The PDK used here is IHP SG13G2 with a modified .lib file: the timing, capacitance and power values were changed, while the .lef, .gds and wire RC files are unchanged. All results below are for the modified .lib, and differ from what the original PDK gives.

[config.mk]
export PLATFORM = ihp-sg13g2
export DESIGN_NAME = risc_control_fsm
export DESIGN_NICKNAME = d
export VERILOG_FILES = /design/src/rtl/risc_pkg.sv /design/src/rtl/risc_branch_cond.sv /design/src/rtl/risc_control_fsm.sv
export SDC_FILE = /design/constraint.sdc
export NUM_CORES = 1
export LEC_CHECK = 0
export BUFFER_PORTS_ARGS = -buffer_cell sg13g2_buf_1
export CAP_MARGIN = 10
export CORE_MARGIN = 20
export CORE_UTILIZATION = 57
export DETAILED_ROUTE_END_ITERATION = 16
export GPL_TIMING_DRIVEN = 0
export LIB_FILES = /design/modified/sg13g2_stdcell_typ_1p20V_25C.lib
export PLACE_DENSITY = 0.87
export SETUP_SLACK_MARGIN = 0.3
export SYNTH_ARGS = -nofsm -noshare
export SYNTH_HDL_FRONTEND = slang
export SYNTH_SLANG_ARGS = --single-unit
[constraint.sdc]
create_clock -name clk -period 2.8 [get_ports clk]
set_input_delay 0.28 -clock clk [delete_from_list [all_inputs] [get_ports clk]]
set_output_delay 0.28 -clock clk [all_outputs]
set_load 0.03 [all_outputs]
[src/rtl/risc_pkg.sv]
// Shared encodings for the RISC_1 control unit: opcodes, ALU operation codes,
// FSM states, the flag-register layout and the instruction classifier.
package risc_pkg;

  localparam logic [5:0] OP_RALU  = 6'b000000;
  localparam logic [5:0] OP_ADDI  = 6'b000001;
  localparam logic [5:0] OP_COMPI = 6'b000010;
  localparam logic [5:0] OP_LW    = 6'b000100;
  localparam logic [5:0] OP_SW    = 6'b000101;
  localparam logic [5:0] OP_BZ    = 6'b001000;
  localparam logic [5:0] OP_BNZ   = 6'b001001;
  localparam logic [5:0] OP_BCY   = 6'b001010;
  localparam logic [5:0] OP_BNEG  = 6'b001011;
  localparam logic [5:0] OP_B     = 6'b001100;
  localparam logic [5:0] OP_HALT  = 6'b111111;

  localparam logic [6:0] ALU_ADD   = 7'b0000000;
  localparam logic [6:0] ALU_MULTU = 7'b0000001;
  localparam logic [6:0] ALU_MULT  = 7'b0000010;
  localparam logic [6:0] ALU_COMP  = 7'b0000011;
  localparam logic [6:0] ALU_ADDI  = 7'b0000100;
  localparam logic [6:0] ALU_COMPI = 7'b0000101;
  localparam logic [6:0] ALU_AND   = 7'b0010000;
  localparam logic [6:0] ALU_SHLL  = 7'b0100000;
  localparam logic [6:0] ALU_SHRL  = 7'b0100001;

  typedef enum logic [2:0] {
    S_IDLE,
    S_FETCH,
    S_DECODE,
    S_EXEC,
    S_MEM,
    S_WB,
    S_HALT,
    S_ILLEGAL
  } state_t;

  typedef enum logic [2:0] {
    CLS_ALU,
    CLS_LW,
    CLS_SW,
    CLS_BRANCH,
    CLS_HALT,
    CLS_ILLEGAL
  } iclass_t;

  typedef struct packed {
    logic z;
    logic c;
    logic s;
    logic v;
  } flags_t;

  function automatic iclass_t classify(input logic [5:0] op);
    iclass_t cls;
    case (op)
      OP_RALU, OP_ADDI, OP_COMPI:            cls = CLS_ALU;
      OP_LW:                                 cls = CLS_LW;
      OP_SW:                                 cls = CLS_SW;
      OP_BZ, OP_BNZ, OP_BCY, OP_BNEG, OP_B:  cls = CLS_BRANCH;
      OP_HALT:                               cls = CLS_HALT;
      default:                               cls = CLS_ILLEGAL;
    endcase
    return cls;
  endfunction

  function automatic logic is_mult_op(input logic [6:0] alu_op);
    return (alu_op == ALU_MULTU) || (alu_op == ALU_MULT);
  endfunction

endpackage

[src/rtl/risc_branch_cond.sv]
// Branch condition evaluation against the registered ALU flags; non-branch
// opcodes never report taken.
module risc_branch_cond
  import risc_pkg::*;
(
  input  logic [5:0] i_opcode,
  input  flags_t     i_flags,
  output logic       o_taken
);

  always_comb begin
    o_taken = 1'b0;
    case (i_opcode)
      OP_BZ:   o_taken = i_flags.z;
      OP_BNZ:  o_taken = ~i_flags.z;
      OP_BCY:  o_taken = i_flags.c;
      OP_BNEG: o_taken = i_flags.s;
      OP_B:    o_taken = 1'b1;
      default: o_taken = 1'b0;
    endcase
  end

endmodule

[src/rtl/risc_control_fsm.sv]
// Multi-cycle fetch/decode/execute controller driving the RISC_1 ALU, register
// file, hi/lo registers and data memory strobes.
module risc_control_fsm
  import risc_pkg::*;
#(
  parameter int PC_W     = 10,
  parameter int MULT_LAT = 2,
  parameter int RESET_PC = 0
) (
  input  logic            clk,
  input  logic            rst_n,
  input  logic            start,
  input  logic            imem_valid,
  input  logic [31:0]     imem_data,
  input  logic            dmem_ready,
  input  logic            zflag,
  input  logic            carryflag,
  input  logic            signflag,
  input  logic            overflowflag,
  output logic            imem_req,
  output logic [PC_W-1:0] pc,
  output logic [4:0]      rs_addr,
  output logic [4:0]      rt_addr,
  output logic [6:0]      aluOp,
  output logic            alu_src_imm,
  output logic [31:0]     imm_ext,
  output logic            reg_write,
  output logic            hilo_write,
  output logic            mem_read,
  output logic            mem_write,
  output logic            halted,
  output logic            illegal
);

  localparam logic [PC_W-1:0] L_RESET_PC = PC_W'(RESET_PC);
  localparam logic [3:0]      L_MULT_CNT = 4'(MULT_LAT - 1);

  state_t          r_state;
  state_t          w_next;
  logic [31:0]     r_ir;
  logic [PC_W-1:0] r_pc;
  flags_t          r_flags;
  logic [3:0]      r_cnt;

  logic [5:0]      w_opcode;
  iclass_t         w_class;
  logic            w_is_mult;
  logic            w_exec_last;
  logic            w_taken;
  logic [31:0]     w_imm_ext;

  assign w_opcode    = r_ir[31:26];
  assign w_class     = classify(w_opcode);
  assign w_is_mult   = (w_class == CLS_ALU) && (w_opcode == OP_RALU) && is_mult_op(r_ir[6:0]);
  assign w_exec_last = (r_cnt == 4'd0);
  assign w_imm_ext   = {{16{r_ir[15]}}, r_ir[15:0]};

  risc_branch_cond u_branch_cond (
    .i_opcode (w_opcode),
    .i_flags  (r_flags),
    .o_taken  (w_taken)
  );

  always_ff @(posedge clk or negedge rst_n) begin
    if (!rst_n) r_state <= S_IDLE;
    else        r_state <= w_next;
  end

  always_comb begin
    w_next = r_state;
    case (r_state)
      S_IDLE:   if (start) w_next = S_FETCH;
      S_FETCH:  if (imem_valid) w_next = S_DECODE;
      S_DECODE: begin
        case (w_class)
          CLS_HALT:    w_next = S_HALT;
          CLS_ILLEGAL: w_next = S_ILLEGAL;
          default:     w_next = S_EXEC;
        endcase
      end
      S_EXEC: begin
        if (w_exec_last) begin
          case (w_class)
            CLS_BRANCH:     w_next = S_FETCH;
            CLS_LW, CLS_SW: w_next = S_MEM;
            default:        w_next = S_WB;
          endcase
        end
      end
      S_MEM: begin
        if (dmem_ready) w_next = (w_class == CLS_LW) ? S_WB : S_FETCH;
      end
      S_WB:      w_next = S_FETCH;
      S_HALT:    w_next = S_HALT;
      S_ILLEGAL: w_next = S_ILLEGAL;
      default:   w_next = S_IDLE;
    endcase
  end

  // Instruction, PC, EXEC-length counter and flag register.
  always_ff @(posedge clk or negedge rst_n) begin
    if (!rst_n) begin
      r_ir    <= '0;
      r_pc    <= L_RESET_PC;
      r_flags <= '0;
      r_cnt   <= '0;
    end else begin
      case (r_state)
        S_FETCH: begin
          if (imem_valid) begin
            r_ir <= imem_data;
            r_pc <= r_pc + PC_W'(1);
          end
        end
        S_DECODE: r_cnt <= w_is_mult ? L_MULT_CNT : 4'd0;
        S_EXEC: begin
          if (!w_exec_last) begin
            r_cnt <= r_cnt - 4'd1;
          end else if (w_class == CLS_BRANCH) begin
            if (w_taken) r_pc <= r_pc + w_imm_ext[PC_W-1:0];
          end else begin
            r_flags <= '{z: zflag, c: carryflag, s: signflag, v: overflowflag};
          end
        end
        default: ;
      endcase
    end
  end

  // Branches still present an add/immediate to the ALU; its result is unused.
  always_comb begin
    aluOp       = ALU_ADD;
    alu_src_imm = 1'b0;
    case (w_opcode)
      OP_RALU:  aluOp = r_ir[6:0];
      OP_ADDI:  begin aluOp = ALU_ADDI;  alu_src_imm = 1'b1; end
      OP_COMPI: begin aluOp = ALU_COMPI; alu_src_imm = 1'b1; end
      OP_LW, OP_SW, OP_BZ, OP_BNZ, OP_BCY, OP_BNEG, OP_B: begin
        aluOp       = ALU_ADD;
        alu_src_imm = 1'b1;
      end
      default: begin
        aluOp       = ALU_ADD;
        alu_src_imm = 1'b0;
      end
    endcase
  end

  assign pc         = r_pc;
  assign rs_addr    = r_ir[25:21];
  assign rt_addr    = r_ir[20:16];
  assign imm_ext    = w_imm_ext;
  assign imem_req   = (r_state == S_FETCH);
  assign reg_write  = (r_state == S_WB) && !w_is_mult;
  assign hilo_write = (r_state == S_WB) &&  w_is_mult;
  assign mem_read   = (r_state == S_MEM) && (w_class == CLS_LW);
  assign mem_write  = (r_state == S_MEM) && (w_class == CLS_SW);
  assign halted     = (r_state == S_HALT);
  assign illegal    = (r_state == S_ILLEGAL);

endmodule

[ihp-sg13g2_excerpts/config.mk]
# Excerpt of ihp-sg13g2/config.mk
# The design's config.mk overrides what is set with ?=.
export DONT_USE_CELLS += \
sg13g2_lgcp_1 \
sg13g2_sighold \
sg13g2_slgcp_1 \
sg13g2_dfrbp_2
export MIN_ROUTING_LAYER    ?= Metal2
export MAX_ROUTING_LAYER    ?= Metal5
[ihp-sg13g2_excerpts/tech.lef]
# Excerpt of ihp-sg13g2/lef/sg13g2_tech.lef
LAYER Metal1
  TYPE ROUTING ;
  DIRECTION HORIZONTAL ;
  PITCH 0.42 ;
  WIDTH 0.16 ;
END Metal1
LAYER Metal2
  TYPE ROUTING ;
  DIRECTION VERTICAL ;
  PITCH 0.48 ;
  WIDTH 0.20 ;
END Metal2
LAYER Metal3
  TYPE ROUTING ;
  DIRECTION HORIZONTAL ;
  PITCH 0.42 ;
  WIDTH 0.20 ;
END Metal3
LAYER Metal4
  TYPE ROUTING ;
  DIRECTION VERTICAL ;
  PITCH 0.48 ;
  WIDTH 0.20 ;
END Metal4
LAYER Metal5
  TYPE ROUTING ;
  DIRECTION HORIZONTAL ;
  PITCH 0.42 ;
  WIDTH 0.20 ;
END Metal5
# Excerpt of ihp-sg13g2/lef/sg13g2_stdcell.lef
SITE CoreSite
  CLASS CORE ;
  SIZE 0.48 BY 3.78 ;
END CoreSite
[ihp-sg13g2_excerpts/setRC.tcl]
# Excerpt of ihp-sg13g2/setRC.tcl
# kohm/um and pF/um, for estimates until the routed wires are extracted.
set_layer_rc -layer Metal2 -resistance 2.53519E-03 -capacitance 1.69121E-04
set_layer_rc -layer Metal3 -resistance 1.54329E-03 -capacitance 1.82832E-04
set_layer_rc -layer Metal4 -resistance 6.31424E-04 -capacitance 1.66454E-04
set_layer_rc -layer Metal5 -resistance 6.84051E-04 -capacitance 8.57431E-05
set_wire_rc -signal -resistance 2.07259E-03 -capacitance 1.73072E-04
set_wire_rc -clock -resistance 2.48603E-03 -capacitance 1.44812E-04
[ihp-sg13g2_excerpts/modified/cells.lib]
/* modified .lib (not the original values) */
/* An excerpt, not the whole library; the values are the modified ones that the flow read. Cells:
   for some kinds of gate, the type with the most total area after synthesis. It also covers part of
   the worst setup path after layout. Delay tables are given for some arcs of that path, cut to the
   rows and columns near its slews and loads. Where several tables fit an arc's edges, the slowest
   sets its delay; tables that set no delay on this path are left out. The other tables are samples,
   cut to their first index points. Everything else is left out. */
/* /design/modified/sg13g2_stdcell_typ_1p20V_25C.lib (modified) */
library (sg13g2_stdcell_typ_1p20V_25C) {
  delay_model : table_lookup;
  capacitive_load_unit (1,pf);
  leakage_power_unit : "1pW";
  time_unit : "1ns";
  voltage_unit : "1V";
  nom_voltage : 1.2;
  power_lut_template (POWER_7x7ds1) {
    variable_1 : input_transition_time;
    variable_2 : total_output_net_capacitance;
  }
  lu_table_template (TIMING_DELAY_7x7ds1) {
    variable_1 : input_net_transition;
    variable_2 : total_output_net_capacitance;
  }
  power_lut_template (passive_POWER_7x1ds1) {
    variable_1 : input_transition_time;
  }
  cell (sg13g2_a21oi_1) {
    area : 9.072;
    cell_leakage_power : 62.9624;
    pin (Y) {
      direction : "output";
      function : "!((A1*A2)+B1)";
      max_capacitance : 0.3;
    }
    pin (A1) {
      direction : "input";
      capacitance : 0.00310434;
    }
    pin (A2) {
      direction : "input";
      capacitance : 0.00314097;
    }
    pin (B1) {
      direction : "input";
      capacitance : 0.00296464;
    }
  }
  cell (sg13g2_a221oi_1) {
    area : 14.5152;
    pin (Y) {
      direction : "output";
      function : "!((A1*A2)+(B1*B2)+C1)";
      max_capacitance : 0.3;
      timing () {
        related_pin : "C1";
        timing_sense : negative_unate;
        timing_type : combinational;
        when : "(!A1 * !A2 * B1 * !B2)";
        cell_rise (TIMING_DELAY_7x7ds1) {
          index_1 ("0.0186, 0.0966");
          index_2 ("0.001, 0.0234");
          values ( \
            "0.0681356, 0.255231", \
            "0.0999414, 0.291402" \
          );
        }
      }
    }
    pin (A1) {
      direction : "input";
      capacitance : 0.00305555;
    }
    pin (A2) {
      direction : "input";
      capacitance : 0.00309254;
    }
    pin (B1) {
      direction : "input";
      capacitance : 0.00301227;
    }
    pin (B2) {
      direction : "input";
      capacitance : 0.00311121;
    }
    pin (C1) {
      direction : "input";
      capacitance : 0.00294158;
    }
  }
  cell (sg13g2_and2_1) {
    area : 9.072;
    cell_leakage_power : 96.327;
    pin (X) {
      direction : "output";
      function : "(A*B)";
      max_capacitance : 0.3;
    }
    pin (A) {
      direction : "input";
      capacitance : 0.00289852;
    }
    pin (B) {
      direction : "input";
      capacitance : 0.00289118;
    }
  }
  cell (sg13g2_and2_2) {
    area : 10.8864;
    pin (X) {
      direction : "output";
      function : "(A*B)";
      max_capacitance : 0.6;
      timing () {
        related_pin : "B";
        timing_sense : positive_unate;
        timing_type : combinational;
        cell_rise (TIMING_DELAY_7x7ds1) {
          index_1 ("0.0186, 0.0966");
          index_2 ("0.001, 0.0468");
          values ( \
            "0.0932922, 0.177355", \
            "0.129585, 0.21441" \
          );
        }
      }
    }
    pin (A) {
      direction : "input";
      capacitance : 0.00289405;
    }
    pin (B) {
      direction : "input";
      capacitance : 0.00291067;
    }
  }
  cell (sg13g2_buf_1) {
    area : 7.2576;
    cell_leakage_power : 86.0473;
    pin (X) {
      direction : "output";
      function : "A";
      max_capacitance : 0.3;
      internal_power () {
        related_pin : "A";
        rise_power (POWER_7x7ds1) {
          index_1 ("0.0186, 0.0966");
          index_2 ("0.001, 0.0234");
          values ( \
            "0.0078859, 0.0084517", \
            "0.00751141, 0.00797517" \
          );
        }
      }
    }
    pin (A) {
      direction : "input";
      capacitance : 0.00278397;
    }
  }
  cell (sg13g2_buf_8) {
    area : 23.5872;
    pin (X) {
      direction : "output";
      function : "A";
      max_capacitance : 2.4;
      timing () {
        related_pin : "A";
        timing_sense : positive_unate;
        timing_type : combinational;
        cell_rise (TIMING_DELAY_7x7ds1) {
          index_1 ("0.0966, 0.174");
          index_2 ("0.001, 0.1872");
          values ( \
            "0.0964889, 0.172726", \
            "0.121824, 0.200084" \
          );
        }
      }
    }
    pin (A) {
      direction : "input";
      capacitance : 0.0105359;
    }
  }
  cell (sg13g2_dfrbpq_1) {
    area : 48.9888;
    cell_leakage_power : 352.256;
    pin (Q) {
      direction : "output";
      function : "IQ";
      max_capacitance : 0.3;
      timing () {
        related_pin : "CLK";
        timing_sense : non_unate;
        timing_type : rising_edge;
        cell_rise (TIMING_DELAY_7x7ds1) {
          index_1 ("0.0186, 0.0966");
          index_2 ("0.001, 0.0234");
          values ( \
            "0.182885, 0.259221", \
            "0.226843, 0.303851" \
          );
        }
      }
    }
    pin (CLK) {
      direction : "input";
      capacitance : 0.00254811;
      internal_power () {
        rise_power (passive_POWER_7x1ds1) {
          index_1 ("0.0186, 0.0966");
          values ( \
            "0.0135876, 0.0131124" \
          );
        }
      }
    }
    pin (D) {
      direction : "input";
      capacitance : 0.00130605;
    }
    pin (RESET_B) {
      direction : "input";
      capacitance : 0.00467973;
    }
    ff (IQ,IQN) {
      clear : "RESET_B'";
      clocked_on : "CLK";
      next_state : "D";
    }
  }
  cell (sg13g2_inv_1) {
    area : 5.4432;
    cell_leakage_power : 34.6518;
    pin (Y) {
      direction : "output";
      function : "!(A)";
      max_capacitance : 0.3;
      timing () {
        related_pin : "A";
        timing_sense : negative_unate;
        timing_type : combinational;
        cell_rise (TIMING_DELAY_7x7ds1) {
          index_1 ("0.0186, 0.0966, 0.174");
          index_2 ("0.001, 0.0234, 0.039");
          values ( \
            "0.0129558, 0.053485, 0.0807263", \
            "0.025095, 0.0802488, 0.108575", \
            "0.0311594, 0.101449, 0.133079" \
          );
        }
      }
    }
    pin (A) {
      direction : "input";
      capacitance : 0.00361299;
    }
  }
  cell (sg13g2_mux2_1) {
    area : 18.144;
    cell_leakage_power : 115.779;
    pin (X) {
      direction : "output";
      function : "(!S*A0)+(S*A1)";
      max_capacitance : 0.3;
      timing () {
        related_pin : "S";
        timing_sense : positive_unate;
        timing_type : combinational;
        when : "(!A0 * A1)";
        cell_fall (TIMING_DELAY_7x7ds1) {
          index_1 ("0.0186, 0.0966, 0.174, 0.3294");
          index_2 ("0.001, 0.0234");
          values ( \
            "0.0952433, 0.153211", \
            "0.122074, 0.180242", \
            "0.141405, 0.200757", \
            "0.17109, 0.233417" \
          );
        }
      }
      internal_power () {
        related_pin : "S";
        rise_power (POWER_7x7ds1) {
          index_1 ("0.0186, 0.0966, 0.174");
          index_2 ("0.001, 0.0234, 0.039");
          values ( \
            "0.0107106, 0.0111597, 0.0111921", \
            "0.0106028, 0.0110291, 0.0110981", \
            "0.010566, 0.0109088, 0.0109815" \
          );
        }
      }
    }
    pin (A0) {
      direction : "input";
      capacitance : 0.00344788;
    }
    pin (A1) {
      direction : "input";
      capacitance : 0.00357692;
    }
    pin (S) {
      direction : "input";
      capacitance : 0.00626238;
    }
  }
  cell (sg13g2_nand2_1) {
    area : 7.2576;
    cell_leakage_power : 34.1232;
    pin (Y) {
      direction : "output";
      function : "!(A*B)";
      max_capacitance : 0.3;
    }
    pin (A) {
      direction : "input";
      capacitance : 0.00282821;
    }
    pin (B) {
      direction : "input";
      capacitance : 0.00291856;
    }
  }
  cell (sg13g2_nand3_1) {
    area : 9.072;
    pin (Y) {
      direction : "output";
      function : "!(A*B*C)";
      max_capacitance : 0.3;
      timing () {
        related_pin : "C";
        timing_sense : negative_unate;
        timing_type : combinational;
        cell_fall (TIMING_DELAY_7x7ds1) {
          index_1 ("0.0966, 0.174");
          index_2 ("0.001, 0.0234, 0.039");
          values ( \
            "0.0663143, 0.17901, 0.253753", \
            "0.0799112, 0.200146, 0.275874" \
          );
        }
      }
    }
    pin (A) {
      direction : "input";
      capacitance : 0.00282217;
    }
    pin (B) {
      direction : "input";
      capacitance : 0.0029493;
    }
    pin (C) {
      direction : "input";
      capacitance : 0.00291959;
    }
  }
  cell (sg13g2_nor2b_2) {
    area : 12.7008;
    pin (Y) {
      direction : "output";
      function : "!(A+!B_N)";
      max_capacitance : 0.6;
      timing () {
        related_pin : "B_N";
        timing_sense : positive_unate;
        timing_type : combinational;
        cell_rise (TIMING_DELAY_7x7ds1) {
          index_1 ("0.0966, 0.174");
          index_2 ("0.001, 0.0468, 0.078");
          values ( \
            "0.10376, 0.224393, 0.304567", \
            "0.126229, 0.247568, 0.32771" \
          );
        }
      }
    }
    pin (A) {
      direction : "input";
      capacitance : 0.00680598;
    }
    pin (B_N) {
      direction : "input";
      capacitance : 0.00321656;
    }
  }
  cell (sg13g2_nor3_1) {
    area : 9.072;
    cell_leakage_power : 55.1488;
    pin (Y) {
      direction : "output";
      function : "!(A+B+C)";
      max_capacitance : 0.3;
    }
    pin (A) {
      direction : "input";
      capacitance : 0.00361318;
    }
    pin (B) {
      direction : "input";
      capacitance : 0.00362671;
    }
    pin (C) {
      direction : "input";
      capacitance : 0.00347851;
    }
  }
  cell (sg13g2_o21ai_1) {
    area : 9.072;
    cell_leakage_power : 58.2544;
    pin (Y) {
      direction : "output";
      function : "!((A1+A2)*B1)";
      max_capacitance : 0.3;
      timing () {
        related_pin : "A1";
        timing_sense : negative_unate;
        timing_type : combinational;
        cell_rise (TIMING_DELAY_7x7ds1) {
          index_1 ("0.0186, 0.0966");
          index_2 ("0.001, 0.0234, 0.039");
          values ( \
            "0.0561469, 0.187847, 0.278027", \
            "0.0800926, 0.215067, 0.305484" \
          );
        }
      }
    }
    pin (A1) {
      direction : "input";
      capacitance : 0.00428187;
    }
    pin (A2) {
      direction : "input";
      capacitance : 0.00424256;
    }
    pin (B1) {
      direction : "input";
      capacitance : 0.00407623;
    }
  }
  cell (sg13g2_or2_1) {
    area : 9.072;
    cell_leakage_power : 79.2775;
    pin (X) {
      direction : "output";
      function : "(A+B)";
      max_capacitance : 0.3;
      timing () {
        related_pin : "A";
        timing_sense : positive_unate;
        timing_type : combinational;
        cell_rise (TIMING_DELAY_7x7ds1) {
          index_1 ("0.0186, 0.0966");
          index_2 ("0.001, 0.0234");
          values ( \
            "0.045657, 0.0990962", \
            "0.0757596, 0.129623" \
          );
        }
      }
    }
    pin (A) {
      direction : "input";
      capacitance : 0.00313531;
    }
    pin (B) {
      direction : "input";
      capacitance : 0.00291734;
    }
  }
  cell (sg13g2_xor2_1) {
    area : 14.5152;
    cell_leakage_power : 88.7122;
    pin (X) {
      direction : "output";
      function : "(A^B)";
      max_capacitance : 0.3;
      timing () {
        related_pin : "A";
        timing_sense : non_unate;
        timing_type : combinational;
        cell_rise (TIMING_DELAY_7x7ds1) {
          index_1 ("0.0186, 0.0966, 0.174");
          index_2 ("0.001, 0.0234, 0.039");
          values ( \
            "0.0692969, 0.224987, 0.331619", \
            "0.103061, 0.264045, 0.371024", \
            "0.123723, 0.296923, 0.404798" \
          );
        }
      }
    }
    pin (A) {
      direction : "input";
      capacitance : 0.00591763;
    }
    pin (B) {
      direction : "input";
      capacitance : 0.00528968;
    }
  }
}
# results with the modified .lib
# Cells and area after synthesis, for the excerpt's cell types
[synth_cell_usage] cell="dfrbpq_1" count=52 total_area_um2=2547.4
[synth_cell_usage] cell="mux2_1" count=30 total_area_um2=544.3
[synth_cell_usage] cell="buf_1" count=54 total_area_um2=391.9
[synth_cell_usage] cell="o21ai_1" count=33 total_area_um2=299.4
[synth_cell_usage] cell="nand2_1" count=36 total_area_um2=261.3
[synth_cell_usage] cell="a21oi_1" count=19 total_area_um2=172.4
[synth_cell_usage] cell="nor3_1" count=18 total_area_um2=163.3
[synth_cell_usage] cell="xor2_1" count=9 total_area_um2=130.6
[synth_cell_usage] cell="and2_1" count=13 total_area_um2=117.9
[synth_cell_usage] cell="nand3_1" count=11 total_area_um2=99.8
[synth_cell_usage] cell="inv_1" count=15 total_area_um2=81.6
[synth_cell_usage] cell="a221oi_1" count=2 total_area_um2=29.0
[synth_cell_usage] cell="or2_1" count=3 total_area_um2=27.2
[synth_cell_usage] cell="buf_8" count=1 total_area_um2=23.6
[synth_cell_usage] cell="nor2b_2" count=1 total_area_um2=12.7
[synth_cell_usage] cell="and2_2" count=1 total_area_um2=10.9
[synth_cell_usage] cell="types not in the excerpt (16)" count=90 total_area_um2=946.9
[synth_cell_usage] cell="all cells" count=388 total_area_um2=5860.2

# Cell delays on the worst setup path of the routed design
# With extracted wires. A load is pins plus wire; the timer also models wire resistance, so a delay can differ from the table's value at that load.
[layout_launch] path_kind="flip-flop to flip-flop" launch_clk_at_ns=0.2498
[layout_arcs] cell="dfrbpq_1" arc="CLK->Q" edge_in_out="rise->rise" input_wire_delay_ns=0.0000 input_slew_ns=0.0531 load_cap_pF=0.0198 cell_delay_ns=0.2667 out_arrival_ns=0.5164
[layout_arcs] cell="buf_8" arc="A->X" edge_in_out="rise->rise" input_wire_delay_ns=0.0002 input_slew_ns=0.1028 load_cap_pF=0.0139 cell_delay_ns=0.1038 out_arrival_ns=0.6204
[layout_arcs] cell="buf_1" arc="A->X" edge_in_out="rise->rise" input_wire_delay_ns=0.0001 input_slew_ns=0.0252 load_cap_pF=0.0380 cell_delay_ns=0.1634 out_arrival_ns=0.7839
[layout_arcs] cell="nor2b_2" arc="B_N->Y" edge_in_out="rise->rise" input_wire_delay_ns=0.0003 input_slew_ns=0.1647 load_cap_pF=0.0199 cell_delay_ns=0.1734 out_arrival_ns=0.9576
[layout_arcs] cell="and2_2" arc="B->X" edge_in_out="rise->rise" input_wire_delay_ns=0.0002 input_slew_ns=0.0922 load_cap_pF=0.0322 cell_delay_ns=0.1849 out_arrival_ns=1.1426
[layout_arcs] cell="buf_2" arc="A->X" edge_in_out="rise->rise" input_wire_delay_ns=0.0006 input_slew_ns=0.0896 load_cap_pF=0.0190 cell_delay_ns=0.1215 out_arrival_ns=1.2648
[layout_arcs] cell="buf_1" arc="A->X" edge_in_out="rise->rise" input_wire_delay_ns=0.0002 input_slew_ns=0.0522 load_cap_pF=0.0381 cell_delay_ns=0.1757 out_arrival_ns=1.4407
[layout_arcs] cell="a22oi_1" arc="A1->Y" edge_in_out="rise->fall" input_wire_delay_ns=0.0001 input_slew_ns=0.1651 load_cap_pF=0.0053 cell_delay_ns=0.1311 out_arrival_ns=1.5720
[layout_arcs] cell="a221oi_1" arc="C1->Y" edge_in_out="fall->rise" input_wire_delay_ns=0.0000 input_slew_ns=0.0892 load_cap_pF=0.0045 cell_delay_ns=0.1268 out_arrival_ns=1.6988
[layout_arcs] cell="buf_2" arc="A->X" edge_in_out="rise->rise" input_wire_delay_ns=0.0001 input_slew_ns=0.1409 load_cap_pF=0.0415 cell_delay_ns=0.1758 out_arrival_ns=1.8747
[layout_arcs] cell="nand3_1" arc="C->Y" edge_in_out="rise->fall" input_wire_delay_ns=0.0007 input_slew_ns=0.0977 load_cap_pF=0.0129 cell_delay_ns=0.1265 out_arrival_ns=2.0019
[layout_arcs] cell="mux2_1" arc="S->X" edge_in_out="fall->fall" input_wire_delay_ns=0.0001 input_slew_ns=0.1174 load_cap_pF=0.0050 cell_delay_ns=0.1377 out_arrival_ns=2.1396
[layout_arcs] cell="nor4_1" arc="A->Y" edge_in_out="fall->rise" input_wire_delay_ns=0.0000 input_slew_ns=0.0357 load_cap_pF=0.0071 cell_delay_ns=0.1726 out_arrival_ns=2.3123
[layout_arcs] cell="nand4_1" arc="D->Y" edge_in_out="rise->fall" input_wire_delay_ns=0.0001 input_slew_ns=0.1550 load_cap_pF=0.0024 cell_delay_ns=0.1069 out_arrival_ns=2.4193
[layout_path_end] arrival_ns=2.4193 required_time_ns=2.9103 slack_ns=0.4910

# results with the modified .lib
==> results.md <==
- Metal2 usage: 0.270
- RSZ-0062 raised after global routing: false
- Final period utilization: 0.825
- Final Hold Slack: 0.176 ns
- 1st-pass router iterations: 4
- Sequential fraction of the synthesis area: 0.435
- Vias: 3,240
- Gate Count Post-Synth: 388
- First-pass GRT wire length: 21.3 mm
- WP data required: 2.91 ns
- Internal power consumption: 2.89 mW
- Final WL: 13.8 mm
- Unique masters post-synth: 32
- Initial core utilization: 0.592
- WP data arrival: 2.42 ns
- Status: finished clean
- Well-Tap Cells: 0
- Routed Antenna Nets: 0
- Yosys reg bits: 52
- Worst-margin pin slew: 0.353 ns
- Core ar.: 0.00991 mm2
- Setup slack after layout: 0.491 ns
- Dpl cells: 526
- Gate power share: 0.472
- Power per standard cell area: 632 mW/mm2
- Sequential share of power: 0.450
- Most frequent cells in the layout: buf_1 (197), dfrbpq_1 (52), nand2_1 (36)
- Critical path launch point type: register
- Avg Inst Size Synth: 15.1 um2
- Die Span X: 141 um
- Vias in the first global route: 3,129
- Nets: 579
- Switching power: 1.55 mW
- Crit path time final: 2.31 ns
- Share of layout cells above drive strength 1: 0.0333
- Fmax: 433 MHz
- Worst vdd ir: 0.00620 V
- Post-CTS resize count: 0
- Most common cell after layout, fill and taps aside: buf_1
- Worst slack at placement: 0.462 ns
- Leak: 154 nW
- Die area: 0.0200 mm2
- Ant. Diodes: 0
- Final setup violating endpoints: 0
- Clock latency on the worst-skew pair: 0.25 ns
- Post-route DRC: 0
- Clock Sinks: 52
- Boundary Pins: 108
- Setup CP Type: register to register
- Clk network pwr share: 0.078
- GRT Overall Usage: 0.0957
- GRT overflow: 0
- Crit Path Max Fanout: 8
- # Post-CTS Setup Buffers: 0
- DP HPWL: 11.2 mm
- GRT busiest layer: Metal2
- Metal4 Track Usage GR: 0.00285
- CTS tree: built
- H-tree depth: 3
- Metal3 GRT Util: 0.129
- Pin count of the biggest net entering global routing: 9
- Slew HR: 0.859
- Setup TNS: 0 ns
- Avg WL per Cell: 25.6 um
- Setup Skew: 0.00743 ns
- Initial antenna violation count: 0
- Hold Buf Count CTS: 0
- Rows: 26
- Fin cells: 540
- Sw frac: 0.350
- Drt initial violations: 265
- Net Count, Synth: 429
- CTS Buf Count: 9
- Mapped cell area: 0.00586 mm2
- Type of the worst min-delay path: primary input to register
- Layout area overhead: 19.9%
- Fin. Hold Viols: 0
- Clock slew at reported path FFs: 0.05 ns
- Die Ht: 141 um
- Slew Limit Fails: 0
- Clock tree buffer depth: 2
- Max Cap Viol: 0
- GPL Wtd Cong: 0.537
- Number of port buffers: 106
- CTS root buf: buf_4
- Vias per inst: 6.00
- Max-fanout violation count: 0
- Setup crit end kind: register
- YS warnings: 1
==> power groups by stage <==
stage | clock, mW | combinational, mW | sequential [mW]
4_1_cts | 0.349 | 2.09 | 2.00
2_1_floorplan | 0 | 1.42 | 2.05
5_1_grt | 0.374 | 2.24 | 2.03
3_3_place_gp | 0 | 1.89 | 2.06
6_report | 0.345 | 2.10 | 2.00
3_5_place_dp | 0 | 2.08 | 2.01
==> Yosys cell counts (all sizes together) <==
library cell	n	area, um2
nor2b	8	76.2
nand2	36	261
a221oi	2	29.0
or2	3	27.2
o21ai	33	299
xor2	9	131
nor3	18	163
xnor2	5	72.6
nand4	7	76.2
and4	3	43.5
nor2	21	152
inv	15	81.6
and3	4	50.8
nand3b	4	50.8
a22oi	7	75.9
mux2	30	544
dfrbpq	52	2550
nor4	7	87.1
or4	1	14.5
a21o	8	102
a21oi	20	187
or3	2	25.4
buf	59	452
and2	14	129
nand2b	9	81.6
nand3	11	99.8
==> per-layer routing <==
metal | wire length, um | share of wire
Metal5 | 20 | 0.0014
Metal4 | 613 | 0.044
Metal3 | 5410 | 0.39
Metal2 | 7780 | 0.56
==> final cells by class <==
cell class	instances	area [um2]
multi-input cells	262	2780
plain buffers	59	452
clock buffers	13	160
inverters	15	81.6
fillers	495	2880
repair buffers	139	1010
flip-flops and latches	52	2550
==> registers in the layout, indices dropped and copies added (netlist names) <==
name / flops
r_ir: 32
r_state: 3
r_flags: 3
r_cnt: 4
pc: 10
==> critical path, stage by stage (launching register included) <==
cell and delay (ns):
dfrbpq_1 0.27, buf_8 0.10, buf_1 0.16, nor2b_2 0.17
and2_2 0.18, buf_2 0.12, buf_1 0.18, a22oi_1 0.13
a221oi_1 0.13, buf_2 0.18, nand3_1 0.13, mux2_1 0.14
nor4_1 0.17, nand4_1 0.11
==> cell families after synthesis <==
kind of cell	count (synthesis)	share of synthesized area
flip-flops	52	0.435
multiplexers	30	0.0929
AND/OR/NAND/NOR	148	0.228
XOR/XNOR	14	0.0347
AO/OA/AOI/OAI	70	0.118
buffers and inverters	74	0.0910
==> path summary, 6_finish.rpt <==
kind / from / to / slack (ns) / cells past startpoint
setup / recovery: r_state[0]$_DFFE_PN0P_ / pc[9]$_DFFE_PN0P_ / 0.49 / 13
hold / removal: imem_data[8] / r_ir[8]$_DFFE_PN0P_ / 0.18 / 3
setup reg to reg: r_state[0]$_DFFE_PN0P_ / pc[9]$_DFFE_PN0P_ / 0.49 / 13
hold reg to reg: r_ir[23]$_DFFE_PN0P_ / r_ir[23]$_DFFE_PN0P_ / 0.35 / 1
max in group asynchronous: rst_n / r_ir[9]$_DFFE_PN0P_ / 1.81 / 4
min in group asynchronous: rst_n / r_state[1]$_DFFE_PN0P_ / 0.63 / 3
==> stage by stage <==
step                      cell area, um2  total power [mW]   util
final                               7030              4.44  0.710
after global routing                7030              4.65  0.710
after CTS                           7020              4.44  0.709
after detailed placement            6860              4.09  0.693
after global placement              6630              3.95  0.669
after floorplan                     5860              3.46      -
No activity file was read; power rests on OpenSTA's default activity.
